Note: the PDK is modified. The flow below ran on IHP SG13G2 with a modified .lib file, in which the cells' delays, pin capacitances and power were randomly rescaled. The results are therefore not those of the original IHP SG13G2. The other PDK files (.lef, .gds, wire RC) are unchanged.

**src/rtl/siso_ctrl_pkg.sv**
```systemverilog
// Shared types and helpers for the SISO shift-register sequencer.
package siso_ctrl_pkg;

    localparam int unsigned DefaultWidth = 8;
    localparam int unsigned DefaultDepth = 4;
    localparam int unsigned MaxWidth     = 32;

    typedef enum logic [1:0] {
        StIdle  = 2'd0,
        StShift = 2'd1,
        StFlush = 2'd2,
        StDone  = 2'd3
    } state_e;

    // Bit 'index' of a width-bit word, counted from the end that is sent first.
    function automatic logic bit_sel(input logic [MaxWidth-1:0] word,
                                     input int unsigned         index,
                                     input bit                  msb_first,
                                     input int unsigned         width);
        logic [4:0] pos;
        if (msb_first) begin
            pos = 5'(width - 1 - index);
        end else begin
            pos = 5'(index);
        end
        return word[pos];
    endfunction

endpackage

```
**src/rtl/siso_bit_counter.sv**
```systemverilog
// Loadable up-counter for the global shift-cycle index, with terminal-count
// flags at the last data bit (WIDTH-1) and the last flush cycle (WIDTH+DEPTH-1).
module siso_bit_counter
    import siso_ctrl_pkg::*;
#(
    parameter int unsigned WIDTH = DefaultWidth,
    parameter int unsigned DEPTH = DefaultDepth,
    parameter int unsigned CntW  = $clog2(WIDTH + DEPTH + 1)
) (
    input  logic            clk_i,
    input  logic            rst_ni,
    input  logic            clr_i,
    input  logic            en_i,
    output logic [CntW-1:0] count_o,
    output logic            tc_word_o,
    output logic            tc_total_o
);

    localparam logic [CntW-1:0] TcWord  = CntW'(WIDTH - 1);
    localparam logic [CntW-1:0] TcTotal = CntW'(WIDTH + DEPTH - 1);

    logic [CntW-1:0] count_q, count_d;

    // Clear has priority over increment.
    always_comb begin
        count_d = count_q;
        if (clr_i) begin
            count_d = '0;
        end else if (en_i) begin
            count_d = count_q + CntW'(1);
        end
    end

    // Counter register.
    always_ff @(posedge clk_i or negedge rst_ni) begin
        if (!rst_ni) begin
            count_q <= '0;
        end else begin
            count_q <= count_d;
        end
    end

    assign count_o    = count_q;
    assign tc_word_o  = (count_q == TcWord);
    assign tc_total_o = (count_q == TcTotal);

endmodule

```
**src/rtl/siso_shift_ctrl.sv**
```systemverilog
// Sequencer for a DEPTH-stage serial-in/serial-out shift register: accepts a
// parallel word, shifts it in, flushes the pipeline and reassembles the bits
// returned on Serial_OUT. All outputs are registered.
// Optional: define SISO_LOOPBACK_CHECK_EN to add the Mismatch/Error ports that
// compare the returned word against the word that was sent.
module siso_shift_ctrl
    import siso_ctrl_pkg::*;
#(
    parameter int unsigned WIDTH     = DefaultWidth,
    parameter int unsigned DEPTH     = DefaultDepth,
    parameter bit          MSB_FIRST = 1'b1
) (
    input  logic             CLK,
    input  logic             RST_N,
    input  logic [WIDTH-1:0] Tx_Data,
    input  logic             Tx_Valid,
    output logic             Tx_Ready,
    output logic             Serial_IN,
    output logic             Load,
    input  logic             Serial_OUT,
    output logic [WIDTH-1:0] Rx_Data,
    output logic             Rx_Valid,
    output logic             Busy
`ifdef SISO_LOOPBACK_CHECK_EN
    ,
    output logic             Mismatch,
    output logic             Error
`endif
);

    localparam int unsigned CntW = $clog2(WIDTH + DEPTH + 1);

    state_e           state_q, state_d;
    logic             tx_ready_q, load_q, busy_q, serial_in_q, rx_valid_q;
    logic             serial_in_d, shifting_d;
    logic [WIDTH-1:0] tx_word_q, tx_word_d;
    logic [WIDTH-1:0] rx_sr_q, rx_sr_d;
    logic [WIDTH-1:0] rx_data_q, rx_data_d;
    logic             accept, capture, cnt_clr, cnt_en;
    logic [CntW-1:0]  count;
    logic             tc_word, tc_total;

    assign accept  = Tx_Valid && tx_ready_q;
    assign cnt_en  = (state_q == StShift) || (state_q == StFlush);
    assign cnt_clr = accept || (state_q == StDone);
    // Samples before g = DEPTH are stale register contents.
    assign capture = cnt_en && (32'(count) >= DEPTH);

    siso_bit_counter #(
        .WIDTH (WIDTH),
        .DEPTH (DEPTH),
        .CntW  (CntW)
    ) u_bit_counter (
        .clk_i      (CLK),
        .rst_ni     (RST_N),
        .clr_i      (cnt_clr),
        .en_i       (cnt_en),
        .count_o    (count),
        .tc_word_o  (tc_word),
        .tc_total_o (tc_total)
    );

    // Next-state logic.
    always_comb begin
        state_d = state_q;
        unique case (state_q)
            StIdle:  if (accept) state_d = StShift;
            StShift: if (tc_word) state_d = StFlush;
            StFlush: if (tc_total) state_d = StDone;
            StDone:  state_d = StIdle;
            default: state_d = StIdle;
        endcase
    end

    // Datapath next values; outputs are computed one cycle ahead so they can be registered.
    always_comb begin
        shifting_d  = (state_d == StShift) || (state_d == StFlush);
        tx_word_d   = accept ? Tx_Data : tx_word_q;
        serial_in_d = 1'b0;
        if (accept) begin
            serial_in_d = bit_sel(MaxWidth'(Tx_Data), 0, MSB_FIRST, WIDTH);
        end else if ((state_q == StShift) && !tc_word) begin
            serial_in_d = bit_sel(MaxWidth'(tx_word_q), 32'(count) + 1, MSB_FIRST, WIDTH);
        end
        rx_sr_d = rx_sr_q;
        if (capture) begin
            if (MSB_FIRST) begin
                rx_sr_d = WIDTH'({rx_sr_q, Serial_OUT});
            end else begin
                rx_sr_d = WIDTH'({Serial_OUT, rx_sr_q} >> 1);
            end
        end
        rx_data_d = (state_d == StDone) ? rx_sr_d : rx_data_q;
    end

    // State and registered outputs.
    always_ff @(posedge CLK or negedge RST_N) begin
        if (!RST_N) begin
            state_q     <= StIdle;
            tx_ready_q  <= 1'b0;
            load_q      <= 1'b0;
            busy_q      <= 1'b0;
            serial_in_q <= 1'b0;
            rx_valid_q  <= 1'b0;
            tx_word_q   <= '0;
            rx_sr_q     <= '0;
            rx_data_q   <= '0;
        end else begin
            state_q     <= state_d;
            tx_ready_q  <= (state_d == StIdle);
            load_q      <= shifting_d;
            busy_q      <= shifting_d;
            serial_in_q <= serial_in_d;
            rx_valid_q  <= (state_d == StDone);
            tx_word_q   <= tx_word_d;
            rx_sr_q     <= rx_sr_d;
            rx_data_q   <= rx_data_d;
        end
    end

    assign Tx_Ready  = tx_ready_q;
    assign Load      = load_q;
    assign Busy      = busy_q;
    assign Serial_IN = serial_in_q;
    assign Rx_Valid  = rx_valid_q;
    assign Rx_Data   = rx_data_q;

`ifdef SISO_LOOPBACK_CHECK_EN
    logic mismatch_q, mismatch_d, error_q, error_d;

    // Compare the reassembled word against the sent word as it is presented.
    always_comb begin
        mismatch_d = (state_d == StDone) && (rx_sr_d != tx_word_q);
        error_d    = error_q || mismatch_d;
    end

    // Mismatch pulses with Rx_Valid; Error is sticky until reset.
    always_ff @(posedge CLK or negedge RST_N) begin
        if (!RST_N) begin
            mismatch_q <= 1'b0;
            error_q    <= 1'b0;
        end else begin
            mismatch_q <= mismatch_d;
            error_q    <= error_d;
        end
    end

    assign Mismatch = mismatch_q;
    assign Error    = error_q;
`endif

endmodule

```
**config.mk**
```make
export PLATFORM = ihp-sg13g2
export DESIGN_NAME = siso_shift_ctrl
export DESIGN_NICKNAME = d
export VERILOG_FILES = /design/src/rtl/siso_ctrl_pkg.sv /design/src/rtl/siso_bit_counter.sv /design/src/rtl/siso_shift_ctrl.sv
export SDC_FILE = /design/constraint.sdc
export NUM_CORES = 1
export LEC_CHECK = 0
export BUFFER_PORTS_ARGS = -buffer_cell sg13g2_buf_2
export CAP_MARGIN = 15
export CORE_MARGIN = 24
export CORE_UTILIZATION = 39
export CTS_CLUSTER_DIAMETER = 60
export CTS_CLUSTER_SIZE = 5
export DETAILED_ROUTE_END_ITERATION = 7
export LIB_FILES = /design/modified/sg13g2_stdcell_typ_1p20V_25C.lib
export PLACE_DENSITY = 0.63
export SLEW_MARGIN = 25
export SYNTH_ARGS = -nofsm -noshare
export SYNTH_HDL_FRONTEND = slang
export SYNTH_SLANG_ARGS = --single-unit
```
**constraint.sdc**
```tcl
create_clock -name CLK -period 0.8 [get_ports CLK]
set_input_delay 0 -clock CLK [delete_from_list [all_inputs] [get_ports CLK]]
set_output_delay 0 -clock CLK [all_outputs]
set_load 0.02 [all_outputs]
```
**ihp-sg13g2_excerpts/config.mk**
```make
# From ihp-sg13g2/config.mk (excerpt)
# The design's config.mk overrides what is set with ?=.
export DONT_USE_CELLS += \
sg13g2_lgcp_1 \
sg13g2_sighold \
sg13g2_slgcp_1 \
sg13g2_dfrbp_2
export CORE_MARGIN ?= 17.5
export PLACE_DENSITY ?= 0.65
export MIN_ROUTING_LAYER    ?= Metal2
export MAX_ROUTING_LAYER    ?= Metal5
```
**ihp-sg13g2_excerpts/tech.lef**
```lef
# From ihp-sg13g2/lef/sg13g2_tech.lef (excerpt)
LAYER Metal1
  TYPE ROUTING ;
  DIRECTION HORIZONTAL ;
  PITCH 0.42 ;
  WIDTH 0.16 ;
END Metal1
LAYER Metal2
  TYPE ROUTING ;
  DIRECTION VERTICAL ;
  PITCH 0.48 ;
  WIDTH 0.20 ;
END Metal2
LAYER Metal3
  TYPE ROUTING ;
  DIRECTION HORIZONTAL ;
  PITCH 0.42 ;
  WIDTH 0.20 ;
END Metal3
LAYER Metal4
  TYPE ROUTING ;
  DIRECTION VERTICAL ;
  PITCH 0.48 ;
  WIDTH 0.20 ;
END Metal4
LAYER Metal5
  TYPE ROUTING ;
  DIRECTION HORIZONTAL ;
  PITCH 0.42 ;
  WIDTH 0.20 ;
END Metal5
# From ihp-sg13g2/lef/sg13g2_stdcell.lef (excerpt)
SITE CoreSite
  CLASS CORE ;
  SIZE 0.48 BY 3.78 ;
END CoreSite
```
**ihp-sg13g2_excerpts/setRC.tcl**
```tcl
# From ihp-sg13g2/setRC.tcl (excerpt)
# Resistance in kohm and capacitance in pF, per um of wire. Final timing uses extracted values instead.
set_layer_rc -layer Metal2 -resistance 2.53519E-03 -capacitance 1.69121E-04
set_layer_rc -layer Metal3 -resistance 1.54329E-03 -capacitance 1.82832E-04
set_layer_rc -layer Metal4 -resistance 6.31424E-04 -capacitance 1.66454E-04
set_layer_rc -layer Metal5 -resistance 6.84051E-04 -capacitance 8.57431E-05
set_wire_rc -signal -resistance 2.07259E-03 -capacitance 1.73072E-04
set_wire_rc -clock -resistance 2.48603E-03 -capacitance 1.44812E-04
```
**ihp-sg13g2_excerpts/modified/cells.lib**
```liberty
/* modified .lib (not the original values) */
/* An excerpt, not the whole library; the values are the modified ones that the flow read. It holds,
   for a selection of cell families, the type with the most total area after synthesis (run 1). Some
   cells of the worst setup path after layout (run 1) are included. Some of that path's arcs have
   their delay table, with only the index points near the path's slews and loads. Of an arc's
   conditions, only those that set its delay on the path are kept. Further tables are examples, with
   their first few index points only. Other cells, attributes and tables are omitted. */
/* /design/modified/sg13g2_stdcell_typ_1p20V_25C.lib (modified) */
library (sg13g2_stdcell_typ_1p20V_25C) {
  delay_model : table_lookup;
  capacitive_load_unit (1,pf);
  leakage_power_unit : "1pW";
  time_unit : "1ns";
  voltage_unit : "1V";
  nom_voltage : 1.2;
  power_lut_template (POWER_7x7ds1) {
    variable_1 : input_transition_time;
    variable_2 : total_output_net_capacitance;
  }
  lu_table_template (TIMING_DELAY_7x7ds1) {
    variable_1 : input_net_transition;
    variable_2 : total_output_net_capacitance;
  }
  power_lut_template (passive_POWER_7x1ds1) {
    variable_1 : input_transition_time;
  }
  cell (sg13g2_a21oi_1) {
    area : 9.072;
    cell_leakage_power : 75.5548;
    pin (Y) {
      direction : "output";
      function : "!((A1*A2)+B1)";
      timing () {
        related_pin : "A1";
        timing_sense : negative_unate;
        timing_type : combinational;
        cell_rise (TIMING_DELAY_7x7ds1) {
          index_1 ("0.0186, 0.0966");
          index_2 ("0.001, 0.0234");
          values ( \
            "0.0431574, 0.164407", \
            "0.066836, 0.194269" \
          );
        }
      }
    }
    pin (A1) {
      direction : "input";
      capacitance : 0.0022303;
    }
    pin (A2) {
      direction : "input";
      capacitance : 0.00225662;
    }
    pin (B1) {
      direction : "input";
      capacitance : 0.00212993;
    }
  }
  cell (sg13g2_and3_1) {
    area : 12.7008;
    cell_leakage_power : 70.3978;
    pin (X) {
      direction : "output";
      function : "(A*B*C)";
      timing () {
        related_pin : "C";
        timing_sense : positive_unate;
        timing_type : combinational;
        cell_rise (TIMING_DELAY_7x7ds1) {
          index_1 ("0.0186, 0.0966, 0.174");
          index_2 ("0.001, 0.0234");
          values ( \
            "0.0854618, 0.148009", \
            "0.10956, 0.172649", \
            "0.126807, 0.191106" \
          );
        }
      }
    }
    pin (A) {
      direction : "input";
      capacitance : 0.00276393;
    }
    pin (B) {
      direction : "input";
      capacitance : 0.00274071;
    }
    pin (C) {
      direction : "input";
      capacitance : 0.0027495;
    }
  }
  cell (sg13g2_buf_4) {
    area : 14.5152;
    pin (X) {
      direction : "output";
      function : "A";
      timing () {
        related_pin : "A";
        timing_sense : positive_unate;
        timing_type : combinational;
        cell_rise (TIMING_DELAY_7x7ds1) {
          index_1 ("0.0186, 0.0966");
          index_2 ("0.001, 0.0936, 0.156");
          values ( \
            "0.053147, 0.109854, 0.142871", \
            "0.0844215, 0.142015, 0.17486" \
          );
        }
      }
    }
    pin (A) {
      direction : "input";
      capacitance : 0.00392428;
    }
  }
  cell (sg13g2_buf_8) {
    area : 23.5872;
    cell_leakage_power : 263.222;
    pin (X) {
      direction : "output";
      function : "A";
      internal_power () {
        related_pin : "A";
        rise_power (POWER_7x7ds1) {
          index_1 ("0.0186, 0.0966");
          index_2 ("0.001, 0.1872, 0.312");
          values ( \
            "0.0250961, 0.0279663, 0.0281115", \
            "0.0246017, 0.0265878, 0.0272745" \
          );
        }
      }
    }
    pin (A) {
      direction : "input";
      capacitance : 0.00907973;
    }
  }
  cell (sg13g2_dfrbpq_1) {
    area : 48.9888;
    cell_leakage_power : 219.522;
    pin (Q) {
      direction : "output";
      function : "IQ";
      timing () {
        related_pin : "CLK";
        timing_sense : non_unate;
        timing_type : rising_edge;
        cell_rise (TIMING_DELAY_7x7ds1) {
          index_1 ("0.0186, 0.0966, 0.174");
          index_2 ("0.0234, 0.039");
          values ( \
            "0.132934, 0.158923", \
            "0.155821, 0.18188", \
            "0.17115, 0.197203" \
          );
        }
      }
    }
    pin (CLK) {
      direction : "input";
      capacitance : 0.00282507;
      internal_power () {
        rise_power (passive_POWER_7x1ds1) {
          index_1 ("0.0186, 0.0966");
          values ( \
            "0.0086165, 0.00831519" \
          );
        }
      }
    }
    pin (D) {
      direction : "input";
      capacitance : 0.00144801;
    }
    pin (RESET_B) {
      direction : "input";
      capacitance : 0.00518839;
    }
    ff (IQ,IQN) {
      clear : "RESET_B'";
      clocked_on : "CLK";
      next_state : "D";
    }
  }
  cell (sg13g2_inv_1) {
    area : 5.4432;
    cell_leakage_power : 44.1022;
    pin (Y) {
      direction : "output";
      function : "!(A)";
      timing () {
        related_pin : "A";
        timing_sense : negative_unate;
        timing_type : combinational;
        cell_rise (TIMING_DELAY_7x7ds1) {
          index_1 ("0.0186, 0.0966, 0.174");
          index_2 ("0.001, 0.0234, 0.039");
          values ( \
            "0.0232381, 0.0959335, 0.144795", \
            "0.0450117, 0.143938, 0.194746", \
            "0.055889, 0.181964, 0.238698" \
          );
        }
      }
    }
    pin (A) {
      direction : "input";
      capacitance : 0.00237998;
    }
  }
  cell (sg13g2_mux2_1) {
    area : 18.144;
    cell_leakage_power : 123.169;
    pin (X) {
      direction : "output";
      function : "(!S*A0)+(S*A1)";
      timing () {
        related_pin : "S";
        timing_sense : negative_unate;
        timing_type : combinational;
        when : "(A0 * !A1)";
        cell_fall (TIMING_DELAY_7x7ds1) {
          index_1 ("0.0186, 0.0966, 0.174");
          index_2 ("0.001, 0.0234");
          values ( \
            "0.0817781, 0.120764", \
            "0.101475, 0.140418", \
            "0.114027, 0.1529" \
          );
        }
      }
      internal_power () {
        related_pin : "S";
        rise_power (POWER_7x7ds1) {
          index_1 ("0.0186, 0.0966, 0.174");
          index_2 ("0.001, 0.0234, 0.039");
          values ( \
            "0.00680758, 0.00709303, 0.00711365", \
            "0.00673907, 0.00701005, 0.00705385", \
            "0.00671567, 0.00693355, 0.00697975" \
          );
        }
      }
    }
    pin (A0) {
      direction : "input";
      capacitance : 0.00289177;
    }
    pin (A1) {
      direction : "input";
      capacitance : 0.00299999;
    }
    pin (S) {
      direction : "input";
      capacitance : 0.00525232;
    }
  }
  cell (sg13g2_nand2b_1) {
    area : 9.072;
    cell_leakage_power : 90.0326;
    pin (Y) {
      direction : "output";
      function : "!(!A_N*B)";
    }
    pin (A_N) {
      direction : "input";
      capacitance : 0.00219734;
    }
    pin (B) {
      direction : "input";
      capacitance : 0.00296486;
    }
  }
  cell (sg13g2_nand3_1) {
    area : 9.072;
    pin (Y) {
      direction : "output";
      function : "!(A*B*C)";
      timing () {
        related_pin : "C";
        timing_sense : negative_unate;
        timing_type : combinational;
        cell_fall (TIMING_DELAY_7x7ds1) {
          index_1 ("0.0186, 0.0966");
          index_2 ("0.001, 0.0234");
          values ( \
            "0.0354337, 0.119358", \
            "0.0513936, 0.138733" \
          );
        }
      }
    }
    pin (A) {
      direction : "input";
      capacitance : 0.00282217;
    }
    pin (B) {
      direction : "input";
      capacitance : 0.0029493;
    }
    pin (C) {
      direction : "input";
      capacitance : 0.00291959;
    }
  }
  cell (sg13g2_nor2_1) {
    area : 7.2576;
    cell_leakage_power : 29.0232;
    pin (Y) {
      direction : "output";
      function : "!(A+B)";
    }
    pin (A) {
      direction : "input";
      capacitance : 0.00304068;
    }
    pin (B) {
      direction : "input";
      capacitance : 0.00291906;
    }
  }
  cell (sg13g2_nor2_2) {
    area : 10.8864;
    pin (Y) {
      direction : "output";
      function : "!(A+B)";
      timing () {
        related_pin : "B";
        timing_sense : negative_unate;
        timing_type : combinational;
        cell_rise (TIMING_DELAY_7x7ds1) {
          index_1 ("0.0186, 0.0966");
          index_2 ("0.001, 0.0234");
          values ( \
            "0.0183259, 0.0585971", \
            "0.0304351, 0.0786128" \
          );
        }
      }
    }
    pin (A) {
      direction : "input";
      capacitance : 0.00580332;
    }
    pin (B) {
      direction : "input";
      capacitance : 0.00560432;
    }
  }
  cell (sg13g2_o21ai_1) {
    area : 9.072;
    cell_leakage_power : 82.316;
    pin (Y) {
      direction : "output";
      function : "!((A1+A2)*B1)";
      timing () {
        related_pin : "A1";
        timing_sense : negative_unate;
        timing_type : combinational;
        cell_rise (TIMING_DELAY_7x7ds1) {
          index_1 ("0.0186, 0.0966");
          index_2 ("0.001, 0.0234");
          values ( \
            "0.0447838, 0.14983", \
            "0.0638834, 0.171541" \
          );
        }
      }
    }
    pin (A1) {
      direction : "input";
      capacitance : 0.00286582;
    }
    pin (A2) {
      direction : "input";
      capacitance : 0.00283951;
    }
    pin (B1) {
      direction : "input";
      capacitance : 0.00272819;
    }
  }
  cell (sg13g2_or2_2) {
    area : 10.8864;
    cell_leakage_power : 77.3347;
    pin (X) {
      direction : "output";
      function : "(A+B)";
      timing () {
        related_pin : "A";
        timing_sense : positive_unate;
        timing_type : combinational;
        cell_rise (TIMING_DELAY_7x7ds1) {
          index_1 ("0.0186, 0.0966");
          index_2 ("0.001, 0.0468, 0.078");
          values ( \
            "0.0752325, 0.156151, 0.20548", \
            "0.122178, 0.203965, 0.253275" \
          );
        }
      }
    }
    pin (A) {
      direction : "input";
      capacitance : 0.00184207;
    }
    pin (B) {
      direction : "input";
      capacitance : 0.00171272;
    }
  }
  cell (sg13g2_xor2_1) {
    area : 14.5152;
    cell_leakage_power : 66.5341;
    pin (X) {
      direction : "output";
      function : "(A^B)";
      timing () {
        related_pin : "A";
        timing_sense : non_unate;
        timing_type : combinational;
        cell_rise (TIMING_DELAY_7x7ds1) {
          index_1 ("0.0186, 0.0966, 0.174");
          index_2 ("0.001, 0.0234");
          values ( \
            "0.0634243, 0.20592", \
            "0.0943268, 0.241668", \
            "0.113238, 0.27176" \
          );
        }
      }
    }
    pin (A) {
      direction : "input";
      capacitance : 0.00407914;
    }
    pin (B) {
      direction : "input";
      capacitance : 0.00364628;
    }
  }
}
```
(results with the modified .lib)
Cells and area after synthesis (run 1), for the excerpt's cell types

Instances and area:

| cell type        | count | total area (µm²) |
|---|---|---|
| dfrbpq_1         | 33    | 1616.6 |
| mux2_1           | 15    | 272.2 |
| buf_8            | 3     | 70.8 |
| o21ai_1          | 6     | 54.4 |
| nand2b_1         | 5     | 45.4 |
| and3_1           | 3     | 38.1 |
| a21oi_1          | 4     | 36.3 |
| nor2_1           | 3     | 21.8 |
| nand3_1          | 2     | 18.1 |
| inv_1            | 3     | 16.3 |
| buf_4            | 1     | 14.5 |
| xor2_1           | 1     | 14.5 |
| nor2_2           | 1     | 10.9 |
| or2_2            | 1     | 10.9 |
| other types (16) | 31    | 419.1 |
| total            | 112   | 2659.9 |

Worst setup path after layout (run 1), arc by arc

Loads are pin plus wire capacitance. Wire resistance can move a delay away from a plain table lookup.

Kind: reg-to-reg
Launch clock arrival: 0.1580 ns

Arcs:

| cell type | pins     | transitions  | input wire delay (ns) | input transition (ns) | output load (pF) | arc delay (ns) | output arrival (ns) |
|---|---|---|---|---|---|---|---|
| dfrbpq_1  | CLK -> Q | rise -> rise | 0.0000                | 0.0287                | 0.0380           | 0.1600         | 0.3180 |
| and3_1    | C -> X   | rise -> rise | 0.0002                | 0.0954                | 0.0132           | 0.1435         | 0.4617 |
| nand3_1   | C -> Y   | rise -> fall | 0.0001                | 0.0580                | 0.0092           | 0.0746         | 0.5365 |
| nor2_2    | B -> Y   | fall -> rise | 0.0001                | 0.0632                | 0.0168           | 0.0566         | 0.5931 |
| buf_4     | A -> X   | rise -> rise | 0.0003                | 0.0530                | 0.0505           | 0.0968         | 0.6902 |
| mux2_1    | S -> X   | rise -> fall | 0.0015                | 0.0492                | 0.0027           | 0.0924         | 0.7841 |

Arrival: 0.7841 ns
Required time: 0.8916 ns
Path slack: 0.1075 ns

(results with the modified .lib)
==> results of run 1 <==
cell usage in the layout (no fill, tap or decap), drive strengths merged, types with 2 or more instances in the layout:
cell	netlist	routed
and2	4	4
a21oi	6	6
mux2	23	23
nand2b	5	5
dlygate4sd3	0	11
o21ai	6	6
buf	6	52
and3	3	3
or2	2	2
inv	3	3
dfrbpq	33	33
nand4	2	2
nand3	2	2
nand2	4	4
nor2	4	4
registers in the layout (all words and copies together) (netlist names):
| name | cells |
|---|---|
| state_q | 2 |
| Serial_IN | 1 |
| u_bit_counter.count_o | 4 |
| Tx_Ready | 1 |
| Rx_Valid | 1 |
| Busy | 1 |
| rx_sr_q | 8 |
| Rx_Data | 8 |
| tx_word_q | 7 |
power groups by stage:
stage | logic, W | registers [W] | clock network, W
after global placement | 0.00118 | 0.00268 | 0
after floorplan | 0.000944 | 0.00266 | 0
after detailed placement | 0.00122 | 0.00268 | 0
after CTS | 0.00126 | 0.00267 | 0.000821
final | 0.00124 | 0.00266 | 0.000794
after global routing | 0.00139 | 0.00273 | 0.000883
cell type report:
cell class | count | area, µm² | share of cell area (%)
clock buffers | 16 | 194 | 5.98
inverters | 3 | 16.3 | 0.503
multi-input cells | 70 | 925 | 28.5
flip-flops and latches | 33 | 1620 | 49.8
repair buffers | 47 | 495 | 15.3
logic make-up after synthesis:
group / Yosys count
compound gates: 15
xor+xnor: 1
buf+inv: 9
flops: 33
mux: 24
simple gates: 30
critical path: stages (launching register included):
cell and delay (ns):
dfrbpq_1 0.16, and3_1 0.14, nand3_1 0.07, nor2_2 0.06, buf_4 0.10, mux2_1 0.09
worst paths after layout:
kind,from,endpoint,slack [ns],cells past startpoint
setup / recovery,u_bit_counter.count_o[1]$_DFFE_PN0P_,Rx_Data[5]$_DFFE_PN0P_,0.11,5
hold / removal,Rx_Data[7]$_DFFE_PN0P_,Rx_Data[7]$_DFFE_PN0P_,0.18,1
setup reg to reg,u_bit_counter.count_o[1]$_DFFE_PN0P_,Rx_Data[5]$_DFFE_PN0P_,0.11,5
hold reg to reg,Rx_Data[7]$_DFFE_PN0P_,Rx_Data[7]$_DFFE_PN0P_,0.18,1
max in group asynchronous,RST_N,Rx_Data[7]$_DFFE_PN0P_,0.36,3
min in group asynchronous,RST_N,rx_sr_q[4]$_DFF_PN0_,0.25,2
stage by stage:
| step | instances | area (µm²) |
|---|---|---|
| after detailed placement | 142 | 2870 |
| after CTS | 169 | 3250 |
| after floorplan | 112 | 2660 |
| after global placement | 142 | 2870 |
| final | 169 | 3250 |
| after global routing | 169 | 3250 |
routing by layer:
metal / track usage (%) / vias to the layer above / share of wire [%]
Metal2: 9.06 / 423 / 55
Metal5: 0 / - / 0
Metal4: 0 / 0 / 0.14
Metal3: 5.92 / 3 / 45
Metal1: - / 533 / -
==> reports/qor.yml, run 1 <==
synthesis:
  ys_ff_latch: 33
  synth_area_leaders: "dfrbpq_1 (61%), mux2_1 (10%), mux2_2 (6.0%)"
  yosysMostFrequentCell: "dfrbpq_1"
  syn_area_per_cell_um2: 23.7
  ys_top_cells_by_count: "dfrbpq_1 (33), mux2_1 (15), mux2_2 (8)"
  syn_inst: 112
  yosysSeqAreaShare_pct: 60.8
  synth_cell_types: 30
  synth_top_area_share_pct: 60.8
  yosys_warnings: 1
  synth_compound_area_share_pct: 5.93
  synth_comb_area_leader: "multiplexers"
  synth_xor_area_share_pct: 0.546
  yosys.area_share.simple_pct: 10.6
  yosys-mux-area-fraction_pct: 17.7
  mappedNetlistNets: 124
  syn_area_um2: 2660
  ys.flop_type: "dfrbpq_1"
  synth_area_leader_cell: "dfrbpq_1"
routing:
  antenna_left: 0
  routed_via_density: 5.67
  wl_mm: 4.18
  first_iter_violations: 30
  wl_metal3_mm: 1.89
  first_pass_iters: 4
  drc: 0
  wl_metal4_um: 6
  wl_metal2_mm: 2.28
  vias: 959
  wl_per_cell_um: 24.7
clock_network:
  cts.sinks: 33
  clk_path_buf_depth: 2
  cts_htree_levels: 3
  cts_tree: "done"
  insertion_delay_ns: 0.16
  root_buffer: "buf_4"
  cts_hold_repair.buffers: 11
  cts_resized: 0
  cts_buffers: 9
  clk_pin_slew_worst_paths_ns: 0.03
  cts_setup_buffers: 0
place:
  hpwl_mm: 3.19
  port_buffers: 24
  gp_congestion: 0.496
  pre_cts_ws_ns: 0.109
min_path:
  hold_class: "flop to flop"
pwr:
  clkPwrFrac_pct: 16.9
  switching_share_pct: 26.7
  vdd_drop_max_mv: 11.0
  combPwrFrac_pct: 26.3
  power.switching_w: 0.00125
  power_density_nw_per_um2: 1440
  fin_total_pwr_w: 0.00469
  p_leak_nw: 85.7
  pwr-share-seq_pct: 56.8
  p_int_w: 0.00344
floorplan:
  core_um2: 6550
  start_util_pct: 40.6
  ios: 25
  nWellTaps: 0
  die_w_um: 131
  die_h_um: 131
  die_area_um2: 17100
  fp-row-count: 21
setup_path:
  endpoint_kind: "flop"
  crit_required_ns: 0.89
  worstSetupStartpointType: "flop"
  worst-setup-path-type: "flop to flop"
  critPathArrivalTime_ns: 0.78
  cp_max_fo: 8
global_routing:
  overflow: 0
  grt_pass1_vias: 1058
  track_usage_pct: 3.66
  grt_max_degree: 9
  antenna_found_initial: 0
  grt_pass1_wl_mm: 6.77
layout:
  synthToLayoutAreaGrowth_pct: 22.1
  fin_nets: 176
  drive_gt1_share_pct: 32.5
  utilization_pct: 49.6
  fillers: 370
  n_antenna_cell: 0
sta:
  clock-skew-final_ns: 0.00142
  finalMaxSlewViolations: 0
  setup_ws_ns: 0.107
  clock.fmax_mhz: 1440
  worst_pin_slew_ns: 0.159
  tns_ns: 0
  period_minus_slack_ns: 0.693
  drv_fanout: 0
  hold_viol: 0
  hold_slack_ns: 0.183
  slew_headroom_pct: 93.6
  period_share_pct: 86.6
  rsz0062_at_grt: "no"
  setup_viol: 0
flow_run:
  max-cap-violations: 0
status:
  status: "finished clean"
Note: power is estimated with default switching activity, not from simulation.
==> inputs of run 2 (changes only) <==
--- a/config.mk
+++ b/config.mk
@@ -7,13 +7,15 @@
 export LEC_CHECK = 0
 export BUFFER_PORTS_ARGS = -buffer_cell sg13g2_buf_2
 export CAP_MARGIN = 15
+export CELL_PAD_IN_SITES_DETAIL_PLACEMENT = 0
+export CELL_PAD_IN_SITES_GLOBAL_PLACEMENT = 1
 export CORE_MARGIN = 24
-export CORE_UTILIZATION = 39
+export CORE_UTILIZATION = 46
 export CTS_CLUSTER_DIAMETER = 60
 export CTS_CLUSTER_SIZE = 5
 export DETAILED_ROUTE_END_ITERATION = 7
 export LIB_FILES = /design/modified/sg13g2_stdcell_typ_1p20V_25C.lib
-export PLACE_DENSITY = 0.63
+export PLACE_DENSITY = 0.76
 export SLEW_MARGIN = 25
 export SYNTH_ARGS = -nofsm -noshare
 export SYNTH_HDL_FRONTEND = slang
(results with the modified .lib)
==> run 2 against run 1 <==
Net effect: design area is the same; sequential power is essentially flat; fmax shrank 11%; register-to-register slack lost 0.07 ns; critical path depth grew 2; hold slack is essentially flat; first-iteration DRC count grew 27%; worst setup slack lost 0.083 ns; combinational power grew 4%.
==> reports/qor.yml, run 2 (same netlist as run 1, synthesis figures left out) <==
layout:
  synthToLayoutAreaGrowth_pct: 22.1  # unchanged
  utilization_pct: 59.6  # +10 points
  fin_nets: 176  # unchanged
  drive_gt1_share_pct: 34.3  # +1.8 points
  fillers: 282  # -24%
  n_antenna_cell: 0  # unchanged
  layout_common_cells: "buf_2 (35), dfrbpq_1 (32), mux2_1 (15), dlygate4sd3_1 (11), buf_4 (9)"
  layout_commonest_cell: "buf_2"
  fin_cells: 169  # unchanged
floorplan:
  nWellTaps: 0  # unchanged
  die_area_um2: 15400  # -9.8%
  core_um2: 5450  # -17%
  die_w_um: 124  # -5.0%
  ios: 25  # unchanged
  fp-row-count: 19  # -9.5%
  die_h_um: 124  # -5.0%
  start_util_pct: 48.8  # +8.2 points
setup_path:
  path_delay_family: "buffers and inverters"
  cp_slowest_stage_delay_ns: 0.27  # +0.11 ns
  endpoint_kind: "flop"
  crit_chain: "dlygate4sd3_1 -> buf_2 -> and2_2 -> nor3_1 -> nand4_1 -> o21ai_1 -> dlygate4sd3_1"
  crit_buf_inv: 3  # +2
  crit_required_ns: 0.89  # about the same
  crit_path_top_delay_cell: "dlygate4sd3_1"
  worst-setup-path-type: "input port to flop"
  worstSetupStartpointType: "input port"
  cp_common_cell: "dlygate4sd3_1"
  critPathArrivalTime_ns: 0.87  # +0.09 ns
  cp_max_fo: 5  # -3
place:
  dp_cells: 142  # unchanged
  hpwl_mm: 3.27  # +2.8%
  gp_congestion: 0.511  # +2.9%
  port_buffers: 24  # unchanged
clock_network:
  root_buffer: "buf_4"
  clk_pin_slew_worst_paths_ns: 0.03  # about the same
  cts_buffers: 9  # unchanged
  cts_tree: "done"
  cts.sinks: 33  # unchanged
  clk_path_buf_depth: 2  # unchanged
  insertion_delay_ns: 0.16  # about the same
  cts_htree_levels: 3  # unchanged
pwr:
  vdd_drop_max_mv: 9.80  # -11%
  power_density_nw_per_um2: 1460  # +1.3%
  p_leak_nw: 61.4  # -28%
sta:
  slew_headroom_pct: 93.1  # -0.56 points
  period_minus_slack_ns: 0.775  # +0.0827 ns
  setup_viol: 0  # unchanged
  period_share_pct: 96.9  # +10 points
  tns_ns: 0  # unchanged
  hold_viol: 0  # unchanged
  drv_fanout: 0  # unchanged
  clock.fmax_mhz: 1290  # -11%
  finalMaxSlewViolations: 0  # unchanged
  rsz0062_at_grt: "no"
  worst_pin_slew_ns: 0.174  # +0.0141 ns
  hold_slack_ns: 0.183  # +0.000340 ns
  clock-skew-final_ns: 0.00266  # +0.00124 ns
status:
  status: "finished clean"
min_path:
  hold_class: "flop to flop"
global_routing:
  overflow: 0  # unchanged
  grt_max_degree: 9  # unchanged
  antenna_found_initial: 0  # unchanged
  track_usage_pct: 4.31  # +0.65 points
  grt_pass1_wl_mm: 7.03  # +3.9%
  grt_pass1_vias: 1110  # +4.9%
routing:
  first_pass_iters: 4  # unchanged
  wl_per_cell_um: 25.7  # +3.9%
  antenna_left: 0  # unchanged
  wl_mm: 4.34  # +3.9%
  routed_via_density: 5.92  # +4.4%
  drc: 0  # unchanged
  first_iter_violations: 38  # +27%
  vias: 1001  # +4.4%
flow_run:
  max-cap-violations: 0  # unchanged
[run 2: cell count changes in the layout (fill, tap and decap cells not counted)]
cell      previous run  this run
dfrbpq_2             0         1
dfrbpq_1            33        32
buf_2               33        35
buf_1                9         8
and2_2               0         1
buf_4               10         9
and2_1               4         3
[run 2: worst paths after layout]
kind	startpoint	to	slack [ns]	cells past startpoint
max reg2reg	u_bit_counter.count_o[1]$_DFFE_PN0P_	Serial_IN$_DFF_PN0_	0.04	5
max	Tx_Valid	Serial_IN$_DFF_PN0_	0.02	7
min	Rx_Data[4]$_DFFE_PN0P_	Rx_Data[4]$_DFFE_PN0P_	0.18	1
max in group asynchronous	RST_N	Rx_Data[5]$_DFFE_PN0P_	0.33	3
min reg2reg	Rx_Data[4]$_DFFE_PN0P_	Rx_Data[4]$_DFFE_PN0P_	0.18	1
min in group asynchronous	RST_N	Busy$_DFF_PN0_	0.26	2
[run 2: power by group]
group / switching, W / internal, W
Sequential: 0.000260 / 0.00241
Combinational: 0.000611 / 0.000675
Clock: 0.000407 / 0.000394
Total: 0.00128 / 0.00347
[run 2: worst register-to-register path, stage by stage, from the launching register on]
cell and delay [ns]:
dfrbpq_2 0.14, mux4_1 0.13, or2_1 0.11, nand4_1 0.02, o21ai_1 0.03, dlygate4sd3_1 0.28
[run 2: final cells by class]
type                       count  area [µm²]  area share [%]
inverter                       3        16.3           0.503
multi-input combinational     70         927            28.5
clock buffer                  16         194            5.98
sequential                    33        1620            49.8
timing repair buffer          47         492            15.1
[run 2: timing repair]
item / 4_1_cts / 5_1_grt
hold buffers: 11 / 0
setup endpoints to repair: 0 / 1
endpoints found under the hold margin: 11 / 0
resized for setup: 0 / 2
setup buffers: 0 / 0
[run 2: routing by layer]
metal	wire (µm)	share of wire (%)	global-route usage, %
Metal2	2310	53	10.5
Metal3	2000	46	7.14
Metal4	31	0.71	0
Metal5	0	0	0
[run 2: per-stage QoR]
stage | setup WS [ns] | instance area (µm²) | total power [W]
2_1_floorplan | 0.216 | 2660 | 0.00360
3_3_place_gp | 0.0996 | 2870 | 0.00388
3_5_place_dp | 0.0759 | 2870 | 0.00390
4_1_cts | 0.00661 | 3240 | 0.00479
5_1_grt | 0.00192 | 3250 | 0.00506
6_report | 0.0248 | 3250 | 0.00475
==> inputs of run 3 (changes only) <==
--- a/config.mk
+++ b/config.mk
@@ -9,13 +9,13 @@
 export CAP_MARGIN = 15
 export CELL_PAD_IN_SITES_DETAIL_PLACEMENT = 0
 export CELL_PAD_IN_SITES_GLOBAL_PLACEMENT = 1
-export CORE_MARGIN = 24
-export CORE_UTILIZATION = 46
+export CORE_MARGIN = 18
+export CORE_UTILIZATION = 50
 export CTS_CLUSTER_DIAMETER = 60
 export CTS_CLUSTER_SIZE = 5
 export DETAILED_ROUTE_END_ITERATION = 7
 export LIB_FILES = /design/modified/sg13g2_stdcell_typ_1p20V_25C.lib
-export PLACE_DENSITY = 0.76
+export PLACE_DENSITY = 0.82
 export SLEW_MARGIN = 25
 export SYNTH_ARGS = -nofsm -noshare
 export SYNTH_HDL_FRONTEND = slang
==> constraint.sdc (replaced) <==
create_clock -name CLK -period 0.9 [get_ports CLK]
set_input_delay 0 -clock CLK [delete_from_list [all_inputs] [get_ports CLK]]
set_output_delay 0 -clock CLK [all_outputs]
set_load 0.02 [all_outputs]
(results with the modified .lib)
==> run 3 against run 2 <==
Net effect: design area decreased by 0.56%; sequential power decreased by 11%; cell count decreased by 0.59%.
==> reports/qor.yml, run 3 (same netlist as run 1, synthesis figures left out) <==
setup_path:
  ff2ff_path_depth: 5  # unchanged
  crit_cells: 5  # -2
  crit_path_top_delay_cell: "dlygate4sd3_1"
  cp-endpoint: "Serial_IN$_DFF_PN0_"
  cp_slowest_stage_delay_ns: 0.28  # about the same
  path_delay_family: "buffers and inverters"
  r2r_start: "u_bit_counter.count_o[1]$_DFFE_PN0P_"
  crit_chain: "mux4_1 -> or2_1 -> nand4_1 -> o21ai_1 -> dlygate4sd3_1"
  crit_required_ns: 0.99  # +0.10 ns
  rrSetupSlack_ns: 0.06  # +0.02 ns
  worst-setup-path-type: "flop to flop"
  crit_start: "u_bit_counter.count_o[1]$_DFFE_PN0P_"
  timing.rr.end: "Serial_IN$_DFF_PN0_"
  cp_max_fo: 8  # +3
  critPathArrivalTime_ns: 0.93  # +0.06 ns
  endpoint_kind: "flop"
  crit_buf_inv: 1  # -2
  worstSetupStartpointType: "flop"
sta:
  rsz0062_at_grt: "no"
  hold_viol: 0  # unchanged
  clock-skew-final_ns: 0.00364  # +0.000975 ns
  worst_pin_slew_ns: 0.170  # -0.00365 ns
  tns_ns: 0  # unchanged
  hold_slack_ns: 0.0213  # -0.162 ns
  period_share_pct: 92.9
  finalMaxSlewViolations: 0  # unchanged
  drv_fanout: 0  # unchanged
  slew_headroom_pct: 93.2  # +0.15 points
  setup_viol: 0  # unchanged
  clock.fmax_mhz: 1200
  period_minus_slack_ns: 0.836
clock_network:
  clk_pin_slew_worst_paths_ns: 0.03  # about the same
  insertion_delay_ns: 0.16  # about the same
  cts_htree_levels: 3  # unchanged
  cts_setup_buffers: 0  # unchanged
  cts_buffers: 9  # unchanged
  cts.sinks: 33  # unchanged
  clk_path_buf_depth: 2  # unchanged
  root_buffer: "buf_4"
  cts_tree: "done"
routing:
  drc: 0  # unchanged
  wl_per_cell_um: 24.8  # -3.5%
  first_pass_iters: 4  # unchanged
  routed_via_density: 5.76  # -2.8%
  first_iter_violations: 101  # +170%
  antenna_left: 0  # unchanged
  vias: 967  # -3.4%
  wl_mm: 4.17  # -4.1%
global_routing:
  grt_max_degree: 9  # unchanged
  overflow: 0  # unchanged
  track_usage_pct: 5.35  # +1.0 points
  grt_pass1_wl_mm: 6.83  # -3.0%
  antenna_found_initial: 0  # unchanged
  grt_pass1_vias: 1068  # -3.8%
layout:
  layout_commonest_cell: "dfrbpq_1"
  utilization_pct: 62.0  # +2.4 points
  drive_gt1_share_pct: 31.0  # -3.4 points
  fillers: 260  # -7.8%
  n_antenna_cell: 0  # unchanged
  fin_cells: 168  # -0.59%
  synthToLayoutAreaGrowth_pct: 21.4
  fin_nets: 175  # -0.57%
  layout_common_cells: "dfrbpq_1 (33), buf_2 (31), mux2_1 (15), dlygate4sd3_1 (11), buf_1 (11)"
place:
  dp_cells: 141  # -0.70%
  port_buffers: 24  # unchanged
  hpwl_mm: 3.03  # -7.4%
  gp_congestion: 0.492  # -3.8%
min_path:
  hold_class: "input port to flop"
floorplan:
  core_um2: 5210  # -4.4%
  die_h_um: 109  # -12%
  die_area_um2: 11900  # -23%
  nWellTaps: 0  # unchanged
  die_w_um: 109  # -12%
  fp-row-count: 19  # unchanged
  start_util_pct: 51.1  # +2.3 points
  ios: 25  # unchanged
flow_run:
  max-cap-violations: 0  # unchanged
pwr:
  p_leak_nw: 56.3  # -8.3%
  power_density_nw_per_um2: 1310  # -11%
  vdd_drop_max_mv: 12.1  # +23%
status:
  status: "finished clean"
run 3: layer usage:
layer   GRT usage (%)  wire length [µm]  part of all wire (%)
Metal5              0                 0                     0
Metal4          0.121                65                   1.6
Metal3           8.05              1870                    45
Metal2           14.1              2240                    54
run 3: layout make-up:
cell class	instances	area, µm²	area share (%)
flip-flops and latches	33	1620	50.1
multi-input cells	70	925	28.7
repair buffers	46	477	14.8
inverters	3	16.3	0.506
clock buffers	16	194	6.01
run 3: per-stage QoR:
stage          instance area [µm²]  total power, W  setup slack [ns]
6_report                      3230         0.00422            0.0635
5_1_grt                       3230         0.00449            0.0383
4_1_cts                       3230         0.00425            0.0847
3_5_place_dp                  2860         0.00348             0.141
3_3_place_gp                  2860         0.00343             0.176
2_1_floorplan                 2660         0.00320             0.316
run 3: worst min-delay path by stage:
stage | startpoint | end | slack, ns | depth (start not counted)
2_1_floorplan | RST_N | Busy$_DFF_PN0_ | 0.06 | 0
3_3_place_gp | Tx_Data[1] | tx_word_q[1]$_DFFE_PN0P_ | 0.12 | 2
3_5_place_dp | Tx_Data[1] | tx_word_q[1]$_DFFE_PN0P_ | 0.12 | 2
4_1_cts | Tx_Valid | u_bit_counter.count_o[3]$_DFFE_PN0P_ | 0.02 | 3
5_1_grt | Tx_Valid | u_bit_counter.count_o[3]$_DFFE_PN0P_ | 0.02 | 3
6_report | Tx_Valid | u_bit_counter.count_o[3]$_DFFE_PN0P_ | 0.02 | 3
run 3: worst min-delay path: stages:
cell	delay [ns]
buf_2	0.05
a221oi_1	0.06
and2_1	0.06
run 3: what timing repair did:
item	4_1_cts	5_1_grt
hold buffers	11	0
resized for setup	0	0
hold endpoints to repair	12	0
run 3: where the power goes:
part	switching [W]	internal [W]
logic	0.000555	0.000589
registers	0.000233	0.00213
clock network	0.000359	0.000350
